[src/rtl/noc_pkg.sv]
// Shared types and constants for the NOC return-path merger.
package noc_pkg;

  localparam logic [7:0] NOP_DATA = 8'h00;
  localparam logic [7:0] DEV_BOX0 = 8'h40;
  localparam logic [7:0] DEV_BOX1 = 8'h41;

  typedef struct packed {
    logic       ctl;
    logic [7:0] data;
  } fifo_entry_t;

  typedef enum logic [0:0] {
    IDLE = 1'b0,
    SEND = 1'b1
  } merge_state_t;

endpackage

[src/rtl/noc_ret_fifo.sv]
// Per-port byte FIFO; same-cycle write and pop both honoured, full/empty from pre-edge state.
module noc_ret_fifo
  import noc_pkg::*;
#(
  parameter int DEPTH = 32
) (
  input  logic        clk,
  input  logic        rst,
  input  logic        wr_en,
  input  fifo_entry_t wr_data,
  input  logic        rd_en,
  output logic        full,
  output logic        empty,
  output logic        one_left,
  output fifo_entry_t head,
  output logic        next_ctl
);

  localparam int AW = $clog2(DEPTH);

  logic [AW:0]   wr_ptr_q, wr_ptr_d;
  logic [AW:0]   rd_ptr_q, rd_ptr_d;
  logic [AW:0]   count;
  logic [AW-1:0] next_idx;
  logic          do_wr, do_rd;
  fifo_entry_t   mem_q [DEPTH];

  // Occupancy, accept/pop decisions and head lookahead for frame-end detection.
  always_comb begin
    count    = wr_ptr_q - rd_ptr_q;
    full     = (count == (AW+1)'(DEPTH));
    empty    = (count == {(AW+1){1'b0}});
    one_left = (count == (AW+1)'(1'b1));
    do_rd    = rd_en & ~empty;
    do_wr    = wr_en & (~full | do_rd);
    wr_ptr_d = wr_ptr_q + (AW+1)'(do_wr);
    rd_ptr_d = rd_ptr_q + (AW+1)'(do_rd);
    next_idx = rd_ptr_q[AW-1:0] + AW'(1'b1);
    head     = mem_q[rd_ptr_q[AW-1:0]];
    next_ctl = mem_q[next_idx].ctl;
  end

  always_ff @(posedge clk or posedge rst) begin
    if (rst) begin
      wr_ptr_q <= {(AW+1){1'b0}};
      rd_ptr_q <= {(AW+1){1'b0}};
    end else begin
      wr_ptr_q <= wr_ptr_d;
      rd_ptr_q <= rd_ptr_d;
    end
  end

  // Storage needs no reset: pointers alone define validity.
  always_ff @(posedge clk) begin
    if (do_wr) begin
      mem_q[wr_ptr_q[AW-1:0]] <= wr_data;
    end
  end

endmodule

[src/rtl/noc_return_merge.sv]
// Merges the from-device byte streams of two boxes onto one stream,
// frame-atomic with round-robin arbitration over fully received frames.
module noc_return_merge
  import noc_pkg::*;
#(
  parameter int         FIFO_DEPTH = 32,
  parameter logic [7:0] NOP_DATA   = noc_pkg::NOP_DATA
) (
  input  logic       clk,
  input  logic       reset,
  input  logic       in0_ctl,
  input  logic [7:0] in0_data,
  input  logic       in1_ctl,
  input  logic [7:0] in1_data,
  output logic       out_ctl,
  output logic [7:0] out_data,
  output logic [1:0] ovf
);

  localparam int CW = $clog2(FIFO_DEPTH) + 1;

  logic [1:0]    in_ctl;
  logic [7:0]    in_data [2];
  logic [1:0]    wr_en, full, empty, one_left, next_ctl;
  logic [1:0]    pop, inc, dec, elig;
  fifo_entry_t   wr_data [2];
  fifo_entry_t   head    [2];

  logic [1:0]    in_frame_q, in_frame_d;
  logic [1:0]    ovf_q, ovf_d;
  logic [CW-1:0] frame_cnt_q [2];
  logic [CW-1:0] frame_cnt_d [2];
  merge_state_t  state_q, state_d;
  logic          gnt_q, gnt_d;
  logic          rr_q, rr_d;
  logic          pick;
  logic          out_ctl_q, out_ctl_d;
  logic [7:0]    out_data_q, out_data_d;

  always_comb begin
    in_ctl     = {in1_ctl, in0_ctl};
    in_data[0] = in0_data;
    in_data[1] = in1_data;
  end

  noc_ret_fifo #(.DEPTH(FIFO_DEPTH)) u_fifo0 (
    .clk      (clk),
    .rst      (reset),
    .wr_en    (wr_en[0]),
    .wr_data  (wr_data[0]),
    .rd_en    (pop[0]),
    .full     (full[0]),
    .empty    (empty[0]),
    .one_left (one_left[0]),
    .head     (head[0]),
    .next_ctl (next_ctl[0])
  );

  noc_ret_fifo #(.DEPTH(FIFO_DEPTH)) u_fifo1 (
    .clk      (clk),
    .rst      (reset),
    .wr_en    (wr_en[1]),
    .wr_data  (wr_data[1]),
    .rd_en    (pop[1]),
    .full     (full[1]),
    .empty    (empty[1]),
    .one_left (one_left[1]),
    .head     (head[1]),
    .next_ctl (next_ctl[1])
  );

  // Capture: a command or NOP closes the open frame; body bytes outside a frame are dropped.
  always_comb begin
    for (int p = 0; p < 2; p++) begin
      wr_en[p]      = 1'b0;
      wr_data[p]    = '{ctl: 1'b0, data: in_data[p]};
      inc[p]        = 1'b0;
      in_frame_d[p] = in_frame_q[p];
      if (in_ctl[p]) begin
        inc[p] = in_frame_q[p];
        if (in_data[p] != NOP_DATA) begin
          wr_en[p]       = 1'b1;
          wr_data[p].ctl = 1'b1;
          in_frame_d[p]  = 1'b1;
        end else begin
          in_frame_d[p]  = 1'b0;
        end
      end else if (in_frame_q[p]) begin
        wr_en[p] = 1'b1;
      end else begin
        wr_en[p] = 1'b0;
      end
      ovf_d[p]       = ovf_q[p] | (wr_en[p] & full[p] & ~pop[p]);
      frame_cnt_d[p] = frame_cnt_q[p] + CW'(inc[p]) - CW'(dec[p]);
    end
  end

  // Arbiter/sender: the last granted port loses ties; a frame ends at the next stored command.
  always_comb begin
    state_d    = state_q;
    gnt_d      = gnt_q;
    rr_d       = rr_q;
    pick       = 1'b0;
    pop        = 2'b00;
    dec        = 2'b00;
    out_ctl_d  = 1'b1;
    out_data_d = NOP_DATA;
    elig       = {frame_cnt_q[1] != {CW{1'b0}}, frame_cnt_q[0] != {CW{1'b0}}};
    case (state_q)
      IDLE: begin
        if (elig == 2'b11) begin
          pick = rr_q;
        end else begin
          pick = elig[1];
        end
        if (elig != 2'b00) begin
          gnt_d     = pick;
          rr_d      = ~pick;
          dec[pick] = 1'b1;
          state_d   = SEND;
        end else begin
          state_d   = IDLE;
        end
      end
      SEND: begin
        if (empty[gnt_q]) begin
          state_d = IDLE;
        end else begin
          pop[gnt_q] = 1'b1;
          out_ctl_d  = head[gnt_q].ctl;
          out_data_d = head[gnt_q].data;
          if (one_left[gnt_q] | next_ctl[gnt_q]) begin
            state_d = IDLE;
          end else begin
            state_d = SEND;
          end
        end
      end
      default: begin
        state_d = IDLE;
      end
    endcase
  end

  always_ff @(posedge clk or posedge reset) begin
    if (reset) begin
      in_frame_q     <= 2'b00;
      ovf_q          <= 2'b00;
      frame_cnt_q[0] <= {CW{1'b0}};
      frame_cnt_q[1] <= {CW{1'b0}};
      state_q        <= IDLE;
      gnt_q          <= 1'b0;
      rr_q           <= 1'b0;
      out_ctl_q      <= 1'b1;
      out_data_q     <= NOP_DATA;
    end else begin
      in_frame_q     <= in_frame_d;
      ovf_q          <= ovf_d;
      frame_cnt_q[0] <= frame_cnt_d[0];
      frame_cnt_q[1] <= frame_cnt_d[1];
      state_q        <= state_d;
      gnt_q          <= gnt_d;
      rr_q           <= rr_d;
      out_ctl_q      <= out_ctl_d;
      out_data_q     <= out_data_d;
    end
  end

  assign out_ctl  = out_ctl_q;
  assign out_data = out_data_q;
  assign ovf      = ovf_q;

endmodule
[config.mk]
export PLATFORM = ihp-sg13g2
export DESIGN_NAME = noc_return_merge
export DESIGN_NICKNAME = d
export VERILOG_FILES = /design/src/rtl/noc_pkg.sv /design/src/rtl/noc_ret_fifo.sv /design/src/rtl/noc_return_merge.sv
export SDC_FILE = /design/constraint.sdc
export NUM_CORES = 1
export LEC_CHECK = 0
export BUFFER_PORTS_ARGS = -buffer_cell sg13g2_buf_4
export CAP_MARGIN = 10
export CORE_ASPECT_RATIO = 1.4
export CORE_MARGIN = 20
export CORE_UTILIZATION = 60
export CTS_BUF_LIST = sg13g2_buf_8
export DETAILED_ROUTE_END_ITERATION = 10
export HOLD_SLACK_MARGIN = 0.03
export PLACE_DENSITY = 0.8
export SYNTH_ARGS = -nofsm -noshare
export SYNTH_HDL_FRONTEND = slang
export SYNTH_SLANG_ARGS = --single-unit
[constraint.sdc]
create_clock -name clk -period 2.45 [get_ports clk]
set_input_delay 0.245 -clock clk [delete_from_list [all_inputs] [get_ports clk]]
set_output_delay 0.245 -clock clk [all_outputs]
set_load 0.02 [all_outputs]
==> key figures, run 1 <==
STA
  – Setup violations, final: 0
  – Tcrit/Tclk final: a little over nine tenths
  – Slew HR: 80.7%
  – Clock period minus worst slack: 2.29 ns
  – Max-fanout violation count: 1
  – Fin. Hold Viols: 0
  – Worst hold margin: 0.103 ns
  – Final setup TNS: 0 ns
  – RSZ-0062 raised after global routing: no
  – Slew Viols, Final: 0
  – Worst Max-Slew Pin Slew: 0.485 ns
  – Worst Clk Skew: around 0.015 ns
  – Fmax: 436 MHz

Global route
  – GR Util All Layers: 11.3%
  – First-pass GRT wire length: approximately 160000 um
  – Largest net degree at the start of global routing: 17
  – Vias in the first global route: approximately 20000
  – Overflow after GRT: 0
  – Antenna violations before repair: 0

Placement
  – Final GP Congestion: about 0.48
  – Final HPWL DP: a little over 80000 um
  – PortBufs: 30

Setup path
  – CP Data Required Time: between 2 and 3 ns
  – RR Endpoint: out_data[2]$_DFF_PP0_
  – Worst-path fanout max: 8
  – Crit path top cell by count: buf_1
  – Crit path depth: 9
  – Crit path cell chain: buf_1, buf_1, buf_1, buf_1, mux4_1, mux4_1, a21oi_1, nor3_1, a21o_1
  – CP Class: reg -> reg
  – Worst r2r path cells: 9
  – Worst path slowest cell: buf_1
  – Worst Path Buf+Inv: 4
  – CP arrival: around 2.5 ns
  – Endpoint class of the critical path: flip-flop
  – Max incr delay on CP: 0.41 ns
  – Worst R2R Start: u_fifo0.rd_ptr_q[0]$_DFF_PP0_
  – Flop2flop setup slack: between 0.15 and 0.2 ns
  – CP top delay family: buffers and inverters
  – Crit start category: flip-flop

Finish
  – Fillers: between 3000 and 4000
  – Fraction of layout cells with a size suffix above 1: 8.10%
  – Multi-input logic area: roughly 23000 sq um
  – Synth-to-layout area growth: 11.2%
  – Most common cell after layout, fill and taps aside: dfrbpq_1
  – Final nets: ~2900
  – Ant. Diodes: 0
  – Most frequent cells in the layout: 628 x dfrbpq_1, 602 x mux2_1, 576 x tiehi
  – Storage cell area: 30800 sq um

Pwr
  – Leak pwr: between 2000 and 2500 nW
  – VDD IR max: just under 10000 uV
  – Flop pwr share: between 50% and 60%
  – Power Internal: 30.9 mW
  – Switch Pwr: 10.1 mW
  – Switching Share: between 20% and 30%
  – Clock Power Share: between 10% and 20%
  – Gate power share: ~32%
  – Pwr Density: between 600 and 700 nW/um^2

Clock network
  – H-tree Lvls: 4
  – Reg clk slew, reported paths: 0.03 ns
  – CTS tree: done
  – Clk sinks: between 600 and 700
  – Post-CTS Hold Buffers: 0
  – Clock Latency Late Sink: 0.37 ns
  – Max Root-Sink Buffers: 3
  – Num CTS Buffers: 96
  – Clock root cell: buf_8

Run
  – Max-capacitance violation count: 0

Logic synthesis
  – Avg Inst Size Synth: 26.0 sq um
  – Cells after Synth: roughly 2200
  – Seq/Total Area, Yosys: 54.5%
  – Yosys top cell area share: 54.5%
  – Commonest register cell after synthesis: dfrbpq_1
  – #FFs+latches synth: approximately 630
  – Yosys synthesis warning count: 1
  – Area contributors post-synth: dfrbpq_1 54%, mux2_1 19%, mux4_1 12%
  – Yosys cell types: 38
  – Cell taking the most area after synthesis: dfrbpq_1
  – Post-Syn Area: ~56000 sq um

Run status
  – Status: finished, violations left
  – Violated checks: max-fanout violations

Floorplanning
  – # Taps: 0
  – I/O pins: 31
  – Rows: between 90 and 100
  – Initial Util: approximately three fifths
  – Die width: around 300 um
  – Die area: about 120000 sq um
  – Core area: between 90000 and 100000 sq um
  – Die Height: slightly above 400 um

Routing
  – # DRC: 0
  – Post-DR vias/cell: approximately 6.7
  – 1st-iter DRT viols: roughly 1300
  – DR pass1 iterations: 4
  – Via count: 19400
  – Routed Antenna Nets: 0
  – Routed WL: approximately 110000 um
  – WL/cell: approximately 36 um

Worst hold path
  – Worst Hold Launch: in1_data[7]
  – Worst hold path class: in -> reg
  – Hold Path Sink: u_fifo1.mem_q[20][7]$_DFFE_PP_
  – Worst Hold Depth: 2
## worst reg2reg max path: stages (launching register included)
cell and delay (ns):
dfrbpq_1 0.20, buf_1 0.20, buf_1 0.20, buf_1 0.30
buf_1 0.41, mux4_1 0.36, mux4_1 0.21, a21oi_1 0.09
nor3_1 0.06, a21o_1 0.14
## repair_timing
| action | in CTS | in global routing |
|---|---|---|
| endpoints found under the hold margin | 0 | 0 |
| setup buffers | 0 | 3 |
| resized for setup | 0 | 2 |
| endpoints found under the setup margin | 0 | 99 |
## per-stage QoR
| step | instance area (sq um) | setup WS, ns | utilization (%) | cells | power (mW) |
|---|---|---|---|---|---|
| final | 62800 | 0.155 | 67.6 | 2901 | 41.1 |
| after global routing | 62800 | 0.00207 | 67.6 | 2901 | 42.7 |
| after CTS | 62800 | 0.0885 | 67.6 | 2898 | 41.0 |
| after detailed placement | 60400 | 0.119 | 65.1 | 2799 | 35.6 |
| after global placement | 60400 | 0.150 | 65.1 | 2799 | 35.1 |
| after floorplan | 60600 | 0.673 | - | 2744 | 32.2 |
## cells by family (layout without fill, tap and decap cells)
family	count (synthesis)	after routing	synth area share, %
and+or+nand+nor	326	326	5.66
DFF	628	628	54.5
other	1	576	0.0129
xor gates and xnor gates	48	48	1.23
AOI/OAI and AO/OA	96	96	1.77
buffers and inverters	288	445	5.37
muxes	782	782	31.5
## cell usage after synthesis, types with 9 or more instances
cell / n
buf_8: 34
buf_2: 24
o21ai_1: 31
mux2_1: 602
a22oi_1: 15
nand2_1: 33
or2_1: 9
nor3_1: 31
xor2_1: 12
buf_1: 163
xnor2_1: 36
nor2b_1: 12
nor4_1: 16
and2_1: 27
a21oi_1: 27
dfrbpq_1: 628
nor4_2: 9
inv_1: 25
buf_4: 38
mux4_1: 180
a21o_1: 14
nand2b_1: 23
nor3_2: 26
nand3_1: 41
nor2_1: 71
## how the worst max path moves through the flow
stage                                endpoint                          start
2_1_floorplan  u_fifo0.mem_q[21][0]$_DFFE_PP_  u_fifo0.wr_ptr_q[0]$_DFF_PP0_
3_3_place_gp            out_data[6]$_DFF_PP0_  u_fifo0.rd_ptr_q[1]$_DFF_PP0_
3_5_place_dp            out_data[2]$_DFF_PP0_  u_fifo0.rd_ptr_q[1]$_DFF_PP0_
4_1_cts         u_fifo1.mem_q[1][6]$_DFFE_PP_  u_fifo1.rd_ptr_q[4]$_DFF_PP0_
5_1_grt                 out_data[2]$_DFF_PP0_  u_fifo0.rd_ptr_q[0]$_DFF_PP0_
6_report                out_data[2]$_DFF_PP0_  u_fifo0.rd_ptr_q[0]$_DFF_PP0_
## layer usage
| metal | up-vias | routed length (um) | track usage, % | share of wire, % |
|---|---|---|---|---|
| Metal4 | 6 | 6410 | 0.942 | 6.1 |
| Metal2 | 9297 | 61500 | 32.5 | 59 |
| Metal1 | 9463 | - | - | - |
| Metal3 | 675 | 37200 | 14.1 | 35 |
| Metal5 | - | 32 | 0 | 0.030 |
## power by group through the flow
stage	Sequential, mW	Clock, mW	Combinational [mW]
final	22.4	5.47	13.2
after global routing	22.7	5.86	14.1
after floorplan	21.6	0	10.7
after global placement	22.3	0	12.8
after CTS	22.4	5.49	13.2
after detailed placement	22.5	0	13.1
## state kept, by name, summed over array words and instances (netlist names)
name,flops
u_fifo0.mem_q,288
u_fifo1.mem_q,288
frame_cnt_q,12
out_data,8
u_fifo0.rd_ptr_q,6
u_fifo0.wr_ptr_q,6
u_fifo1.rd_ptr_q,6
u_fifo1.wr_ptr_q,6
in_frame_q,2
ovf,2
gnt_q,1
out_ctl,1
rr_q,1
state_q,1
## cell type report
class	instances	area share, %
tie	576	6.66
sequential	628	49.0
multi-input combinational	1252	36.1
clock buffer	98	3.68
clock inverter	1	0.00867
inverter	26	0.228
timing repair buffer	320	4.35
Note: power is estimated with default switching activity, not from simulation.
==> run 2, diff against run 1 <==
--- a/config.mk
+++ b/config.mk
@@ -16,4 +16,5 @@
 export PLACE_DENSITY = 0.8
 export SYNTH_ARGS = -nofsm -noshare
 export SYNTH_HDL_FRONTEND = slang
+export SYNTH_HIERARCHICAL = 1
 export SYNTH_SLANG_ARGS = --single-unit
==> key figures, run 2 <==
Floorplanning
  – Initial Util: about three fifths
  – I/O pins: 31
  – # Taps: 0
  – Die Height: about 400 um
  – Rows: 95
  – Die width: 299 um
  – Die area: ~120000 sq um
  – Core area: 92700 sq um

STA
  – Clock period minus worst slack: around 2.4 ns
  – Slew HR: just over 80%
  – Final setup TNS: 0 ns
  – Max-fanout violation count: 1
  – Setup violations, final: 0
  – Slew Viols, Final: 0
  – Tcrit/Tclk final: between 90% and 100%
  – Worst Max-Slew Pin Slew: about 0.45 ns
  – RSZ-0062 raised after global routing: yes
  – Worst Clk Skew: roughly 0.016 ns
  – Fin. Hold Viols: 0
  – Fmax: approximately 420 MHz

Clock network
  – CTS tree: done
  – Num CTS Buffers: 96
  – Max Root-Sink Buffers: 3
  – Clk sinks: ~630
  – Clock Latency Late Sink: roughly 0.37 ns
  – Reg clk slew, reported paths: about 0.030 ns
  – H-tree Lvls: 4
  – Clock root cell: buf_8

Logic synthesis
  – Avg Inst Size Synth: between 20 and 30 sq um
  – Area contributors post-synth: dfrbpq_1 55%, mux2_1 19%, mux4_1 12%
  – Yosys cell types: 36
  – Commonest cells in the netlist: 628 x dfrbpq_1, 603 x mux2_1, 183 x mux4_1, 145 x buf_1, 54 x buf_8
  – Count leader, synth: dfrbpq_1
  – Commonest register cell after synthesis: dfrbpq_1
  – #FFs+latches synth: ~630
  – Yosys synthesis warning count: 5
  – Post-Syn Area: between 50000 and 60000 sq um
  – Cells after Synth: approximately 2100
  – Cell taking the most area after synthesis: dfrbpq_1
  – Yosys top cell area share: 54.8%
  – Seq/Total Area, Yosys: a little over half

Setup path
  – Crit start category: flip-flop
  – CP Data Required Time: between 2 and 3 ns
  – CP Class: reg -> reg
  – CP arrival: between 2 and 3 ns
  – Endpoint class of the critical path: flip-flop
  – Worst-path fanout max: 5

Global route
  – Antenna violations before repair: 0
  – Overflow after GRT: 0
  – Metal4 usage: less than 1%
  – First-pass GRT wire length: ~150000 um
  – Vias in the first global route: 19900
  – GR Util Metal3: 13.9%
  – Largest net degree at the start of global routing: 17
  – Grt peak-use layer: Metal2
  – GR Util All Layers: a little over a tenth
  – GR Util Metal2: about 30%

Routing
  – Routed Antenna Nets: 0
  – Post-DR vias/cell: 6.54
  – DR pass1 iterations: 5
  – 1st-iter DRT viols: roughly 1200
  – WL/cell: around 34 um
  – # DRC: 0
  – Via count: 19100
  – Routed WL: slightly below 100000 um

Pwr
  – Leak pwr: 2280 nW
  – VDD IR max: approximately 6500 uV
  – Total power: about 42 mW
  – Pwr Density: around 660 nW/um^2

Finish
  – Multi-input logic area: 22400 sq um
  – Ant. Diodes: 0
  – Fillers: between 3000 and 4000
  – Fraction of layout cells with a size suffix above 1: under 10%
  – Synth-to-layout area growth: 13.0%
  – Most common cell after layout, fill and taps aside: dfrbpq_1
  – Storage cell area: around 31000 sq um
  – Final nets: approximately 2900
  – Most frequent cells in the layout: 625 x dfrbpq_1, 603 x mux2_1, 576 x tiehi

Run status
  – Status: finished, violations left
  – Violated checks: max-fanout violations

Worst hold path
  – Worst hold path class: in -> reg

Placement
  – PortBufs: 30
  – Final HPWL DP: between 70000 and 80000 um
  – Final GP Congestion: 0.483

Run
  – Max-capacitance violation count: 0
==> run 2: cell types whose count changed after synthesis, sizes merged, moves of 8 or more <==
cell   delta
nor4     -16
nor2     -48
buf      -30
and3     +13
and4     +10
a21o      -8
and2     -16
nor3     -27
inv      +26
nor2b    +17
nand2    +11
nand4    +29
==> run 2: worst paths after layout <==
check / cells past startpoint / startpoint / slack [ns] / to
max in group asynchronous: 3 / reset / 1.79 / out_data[4]$_DFF_PP0_
min in group asynchronous: 2 / reset / 0.19 / u_fifo1/wr_ptr_q[1]$_DFF_PP0_
min reg2reg: 1 / u_fifo1/rd_ptr_q[5]$_DFF_PP0_ / 0.29 / u_fifo1/rd_ptr_q[5]$_DFF_PP0_
max reg2reg: 16 / u_fifo0/rd_ptr_q[1]$_DFF_PP0_ / 0.09 / u_fifo0/mem_q[22][3]$_DFFE_PP_
max: 16 / u_fifo0/rd_ptr_q[1]$_DFF_PP0_ / 0.09 / u_fifo0/mem_q[22][3]$_DFFE_PP_
min: 2 / in1_data[7] / 0.1 / u_fifo1/mem_q[23][7]$_DFFE_PP_
==> run 2: metrics by stage <==
stage	instances	cell area [sq um]	hold slack, ns	worst slack, ns	utilization, %
floorplan	2702	60300	0.264	0.00912	-
global placement	2797	60500	0.274	-0.0227	65.2
detailed placement	2797	60500	0.279	-0.0759	65.2
CTS	2901	62800	0.0531	0.00000999	67.8
global route	2925	63500	0.0432	-0.0566	68.4
finish	2925	63500	0.0969	0.0928	68.4
==> run 2: metal layers <==
| metal | wire length, um | vias to the layer above |
|---|---|---|
| Metal1 | - | 9526 |
| Metal2 | 58700 | 9051 |
| Metal3 | 36000 | 545 |
| Metal4 | 4320 | 6 |
| Metal5 | 17 | - |
==> run 2: kinds of logic after synthesis <==
logic type	count (synthesis)	share of synthesized area, %
mux	786	31.9
buf+inv	284	5.35
xor+xnor	50	1.29
compound gates	90	1.71
other cells	2	0.0258
simple gates	288	4.93
flops	628	54.8
==> run 2: repair_timing <==
action,CTS,global route
gates resized for setup,11,83
pin swaps,3,12
setup endpoints to repair,221,533
hold buffers,0,0
setup buffers,6,25
==> run 2: layout make-up <==
type,count,area share [%]
tie,576,6.59
clock inverter,1,0.0172
multi-input combinational,1214,35.3
timing repair buffer,357,5.57
clock buffer,97,3.60
inverter,52,0.446
sequential,628,48.5
==> run 2: power breakdown <==
part / total (mW) / internal [mW] / switching [mW]
clock network: 5.40 / 2.92 / 2.48
logic: 14.0 / 8.16 / 5.86
registers: 22.5 / 20.6 / 1.89
total: 41.9 / 31.7 / 10.2
==> run 2: worst max-delay path, cell delays in order (launching register included) <==
cell and delay (ns):
dfrbpq_1 0.21, nand2b_1 0.11, a221oi_1 0.24, buf_2 0.15, or3_1 0.09, and2_1 0.10
a221oi_1 0.10, nor3_2 0.11, inv_1 0.06, and3_1 0.08, nand4_1 0.04, buf_4 0.11
buf_2 0.09, buf_1 0.13, nand4_1 0.25, buf_2 0.20, mux2_1 0.16
==> run 3, diff against run 2 <==
--- a/config.mk
+++ b/config.mk
@@ -5,10 +5,11 @@
 export SDC_FILE = /design/constraint.sdc
 export NUM_CORES = 1
 export LEC_CHECK = 0
+export ABC_AREA = 1
 export BUFFER_PORTS_ARGS = -buffer_cell sg13g2_buf_4
 export CAP_MARGIN = 10
 export CORE_ASPECT_RATIO = 1.4
-export CORE_MARGIN = 20
+export CORE_MARGIN = 22
 export CORE_UTILIZATION = 60
 export CTS_BUF_LIST = sg13g2_buf_8
 export DETAILED_ROUTE_END_ITERATION = 10
==> key figures, run 3 <==
Run status
  – Status: finished, violations left
  – Violated checks: max-fanout violations

STA
  – Fin. Hold Viols: 0
  – Slew HR: between 70% and 80%
  – Max-fanout violation count: 1
  – Clock period minus worst slack: between 2 and 2.5 ns
  – Fmax: 426 MHz
  – RSZ-0062 raised after global routing: yes
  – Tcrit/Tclk final: around 96%
  – Worst Max-Slew Pin Slew: 0.643 ns
  – Worst Clk Skew: about 0.012 ns
  – Slew Viols, Final: 0
  – Setup violations, final: 0

Floorplanning
  – Die width: 300 um
  – Core area: 90900 sq um
  – Rows: 94
  – I/O pins: 31
  – Initial Util: 60.6%
  – Die area: 121000 sq um
  – # Taps: 0
  – Die Height: just over 400 um

Finish
  – Fraction of layout cells with a size suffix above 1: 9.13%
  – Final nets: ~4000
  – Ant. Diodes: 0
  – Multi-input logic area: about 19000 sq um
  – Most common cell after layout, fill and taps aside: nand2_1
  – Non-Filler Instances: between 3000 and 4000
  – Most frequent cells in the layout: 731 x nand2_1, 627 x dfrbpq_1, 611 x o21ai_1
  – Fillers: 4404
  – Synth-to-layout area growth: 10.9%
  – Post-layout util: between 60% and 70%
  – Storage cell area: approximately 30000 sq um

Logic synthesis
  – Commonest cells in the netlist: 770 x nand2_1, 628 x dfrbpq_1, 611 x o21ai_1, 250 x a22oi_1, 148 x buf_1
  – Cell taking the most area after synthesis: dfrbpq_1
  – Cells after Synth: roughly 3200
  – Yosys top cell area share: between 50% and 60%
  – Count leader, synth: nand2_1
  – Commonest register cell after synthesis: dfrbpq_1
  – #FFs+latches synth: roughly 630
  – Avg Inst Size Synth: 17.4 sq um
  – Yosys cell types: 31
  – Area contributors post-synth: dfrbpq_1 56%, nand2_1 10%, o21ai_1 10%
  – Post-Syn Area: roughly 55000 sq um
  – Seq/Total Area, Yosys: 55.8%
  – Yosys synthesis warning count: 5

Setup path
  – Crit path cell chain: inv_4, nand2_2, nand2_2, nand3_1, nand2_2, nand2_2, nand2_2, nand2_2, nand2_1, nand2_1, nand2_2, inv_1, nand2_1, inv_1, nor3_1, inv_1, nand3_1, nand3_1, buf_4, nor2_2, nand2_2, buf_1, o21ai_1
  – CP top delay family: simple AND/OR/NAND/NOR gates
  – Crit path top cell by count: nand2_2
  – CP Class: reg -> reg
  – Endpoint class of the critical path: flip-flop
  – Worst path slowest cell: dfrbpq_1
  – CP Data Required Time: 2.68 ns
  – Worst-path fanout max: 8
  – Crit path depth: 23
  – Worst r2r path cells: 23
  – Max incr delay on CP: roughly 0.24 ns
  – Worst Path Buf+Inv: 6
  – Crit start category: flip-flop
  – CP arrival: ~2.6 ns

Clock network
  – H-tree Lvls: 4
  – Reg clk slew, reported paths: about 0.03 ns
  – CTS tree: done
  – Clock root cell: buf_8
  – Max Root-Sink Buffers: 3
  – Clk sinks: between 600 and 700
  – Clock Latency Late Sink: between 0.3 and 0.4 ns
  – Post-CTS Hold Buffers: 0
  – Num CTS Buffers: 96

Routing
  – Routed WL: approximately 110000 um
  – # DRC: 0
  – Via count: roughly 25000
  – Post-DR vias/cell: roughly 6.4
  – Routed Antenna Nets: 0
  – WL/cell: ~28 um
  – 1st-iter DRT viols: 2054
  – DR pass1 iterations: 5

Pwr
  – Pwr Density: just over 600 nW/um^2
  – VDD IR max: 15400 uV
  – Leak pwr: approximately 2200 nW

Placement
  – Placed Instances: approximately 3900
  – Final GP Congestion: 0.513
  – PortBufs: 30
  – Final HPWL DP: around 86000 um

Run
  – Max-capacitance violation count: 0

Worst hold path
  – Worst hold path class: in -> reg
  – Worst Hold Depth: 3

Global route
  – Antenna violations before repair: 0
  – GR Util All Layers: approximately an eighth
  – Vias in the first global route: 23700
  – First-pass GRT wire length: approximately 170000 um
  – Largest net degree at the start of global routing: 17
  – Overflow after GRT: 0
==> run 3: cell count changes after synthesis, sizes merged, moves of 25 or more <==
cell   previous run  this run
mux2            603         0
buf             232       290
o21ai            26       611
a22oi            22       250
inv              52        89
a21oi            21       106
nor2             24        49
nand3            40       113
mux4            183         0
nand2            46       821
==> run 3: worst paths after layout <==
check / from / to / slack [ns]
hold reg to reg: u_fifo1/mem_q[26][0]$_DFFE_PP_ / u_fifo1/mem_q[26][0]$_DFFE_PP_ / 0.29
min in group asynchronous: reset / u_fifo1/rd_ptr_q[0]$_DFF_PP0_ / 0.20
setup / recovery: u_fifo0/rd_ptr_q[1]$_DFF_PP0_ / u_fifo0/mem_q[29][3]$_DFFE_PP_ / 0.11
setup reg to reg: u_fifo0/rd_ptr_q[1]$_DFF_PP0_ / u_fifo0/mem_q[29][3]$_DFFE_PP_ / 0.11
hold / removal: in1_data[3] / u_fifo1/mem_q[7][3]$_DFFE_PP_ / 0.11
max in group asynchronous: reset / frame_cnt_q[6]$_DFF_PP0_ / 1.55
==> run 3: area by class of cell <==
class | instances | share of cell area (%)
Sequential cell | 628 | 50.4
Clock buffer | 97 | 3.75
Tie cell | 576 | 6.84
Timing Repair Buffer | 452 | 6.56
Inverter | 89 | 0.823
Multi-Input combinational cell | 2155 | 31.6
Clock inverter | 1 | 0.0178
==> run 3: routing by layer <==
| metal | wire (um) | vias up | GRT usage, % |
|---|---|---|---|
| Metal3 | 42600 | 1262 | 16.0 |
| Metal1 | - | 12500 | - |
| Metal2 | 57500 | 11600 | 31.7 |
| Metal5 | 311 | - | 0.0285 |
| Metal4 | 11500 | 35 | 1.36 |
==> run 3: worst reg2reg max path: cells and delay by family (launching register included) <==
family | cells | stage delay [ns]
and+or+nand+nor | 16 | 1.34
AOI/OAI and AO/OA | 1 | 0.11
DFF | 1 | 0.24
buffers and inverters | 6 | 0.51
==> run 3: per-stage QoR <==
step           hold slack, ns  setup TNS, ns  total power, mW  cell area, sq um  setup slack [ns]
3_3_place_gp            0.275              0             30.9             58100             0.106
2_1_floorplan           0.265              0             28.1             59300             0.370
6_report                0.113              0             37.0             61100             0.105
4_1_cts                0.0664       -0.00434             36.6             60400          -0.00434
5_1_grt                0.0619          -1.00             38.6             61100           -0.0416
3_5_place_dp            0.279              0             31.2             58100            0.0105
==> run 3: logic make-up after synthesis <==
| kind of cell | synth area share (%) |
|---|---|
| flops | 55.8 |
| other cells | 0.0263 |
| compound gates | 17.7 |
| buf+inv | 9.32 |
| xor+xnor | 1.16 |
| simple gates | 15.9 |
==> run 3: what timing repair did <==
item / in CTS / in global routing
resized for setup: 1 / 125
setup endpoints to repair: 1 / 490
setup buffers: 0 / 33
pin swaps: 0 / 1
==> run 3: report_power, final <==
group,internal (mW),switching (mW),total [mW]
Clock,2.92,2.46,5.38
Combinational,3.56,6.33,9.89
Sequential,19.9,1.74,21.7
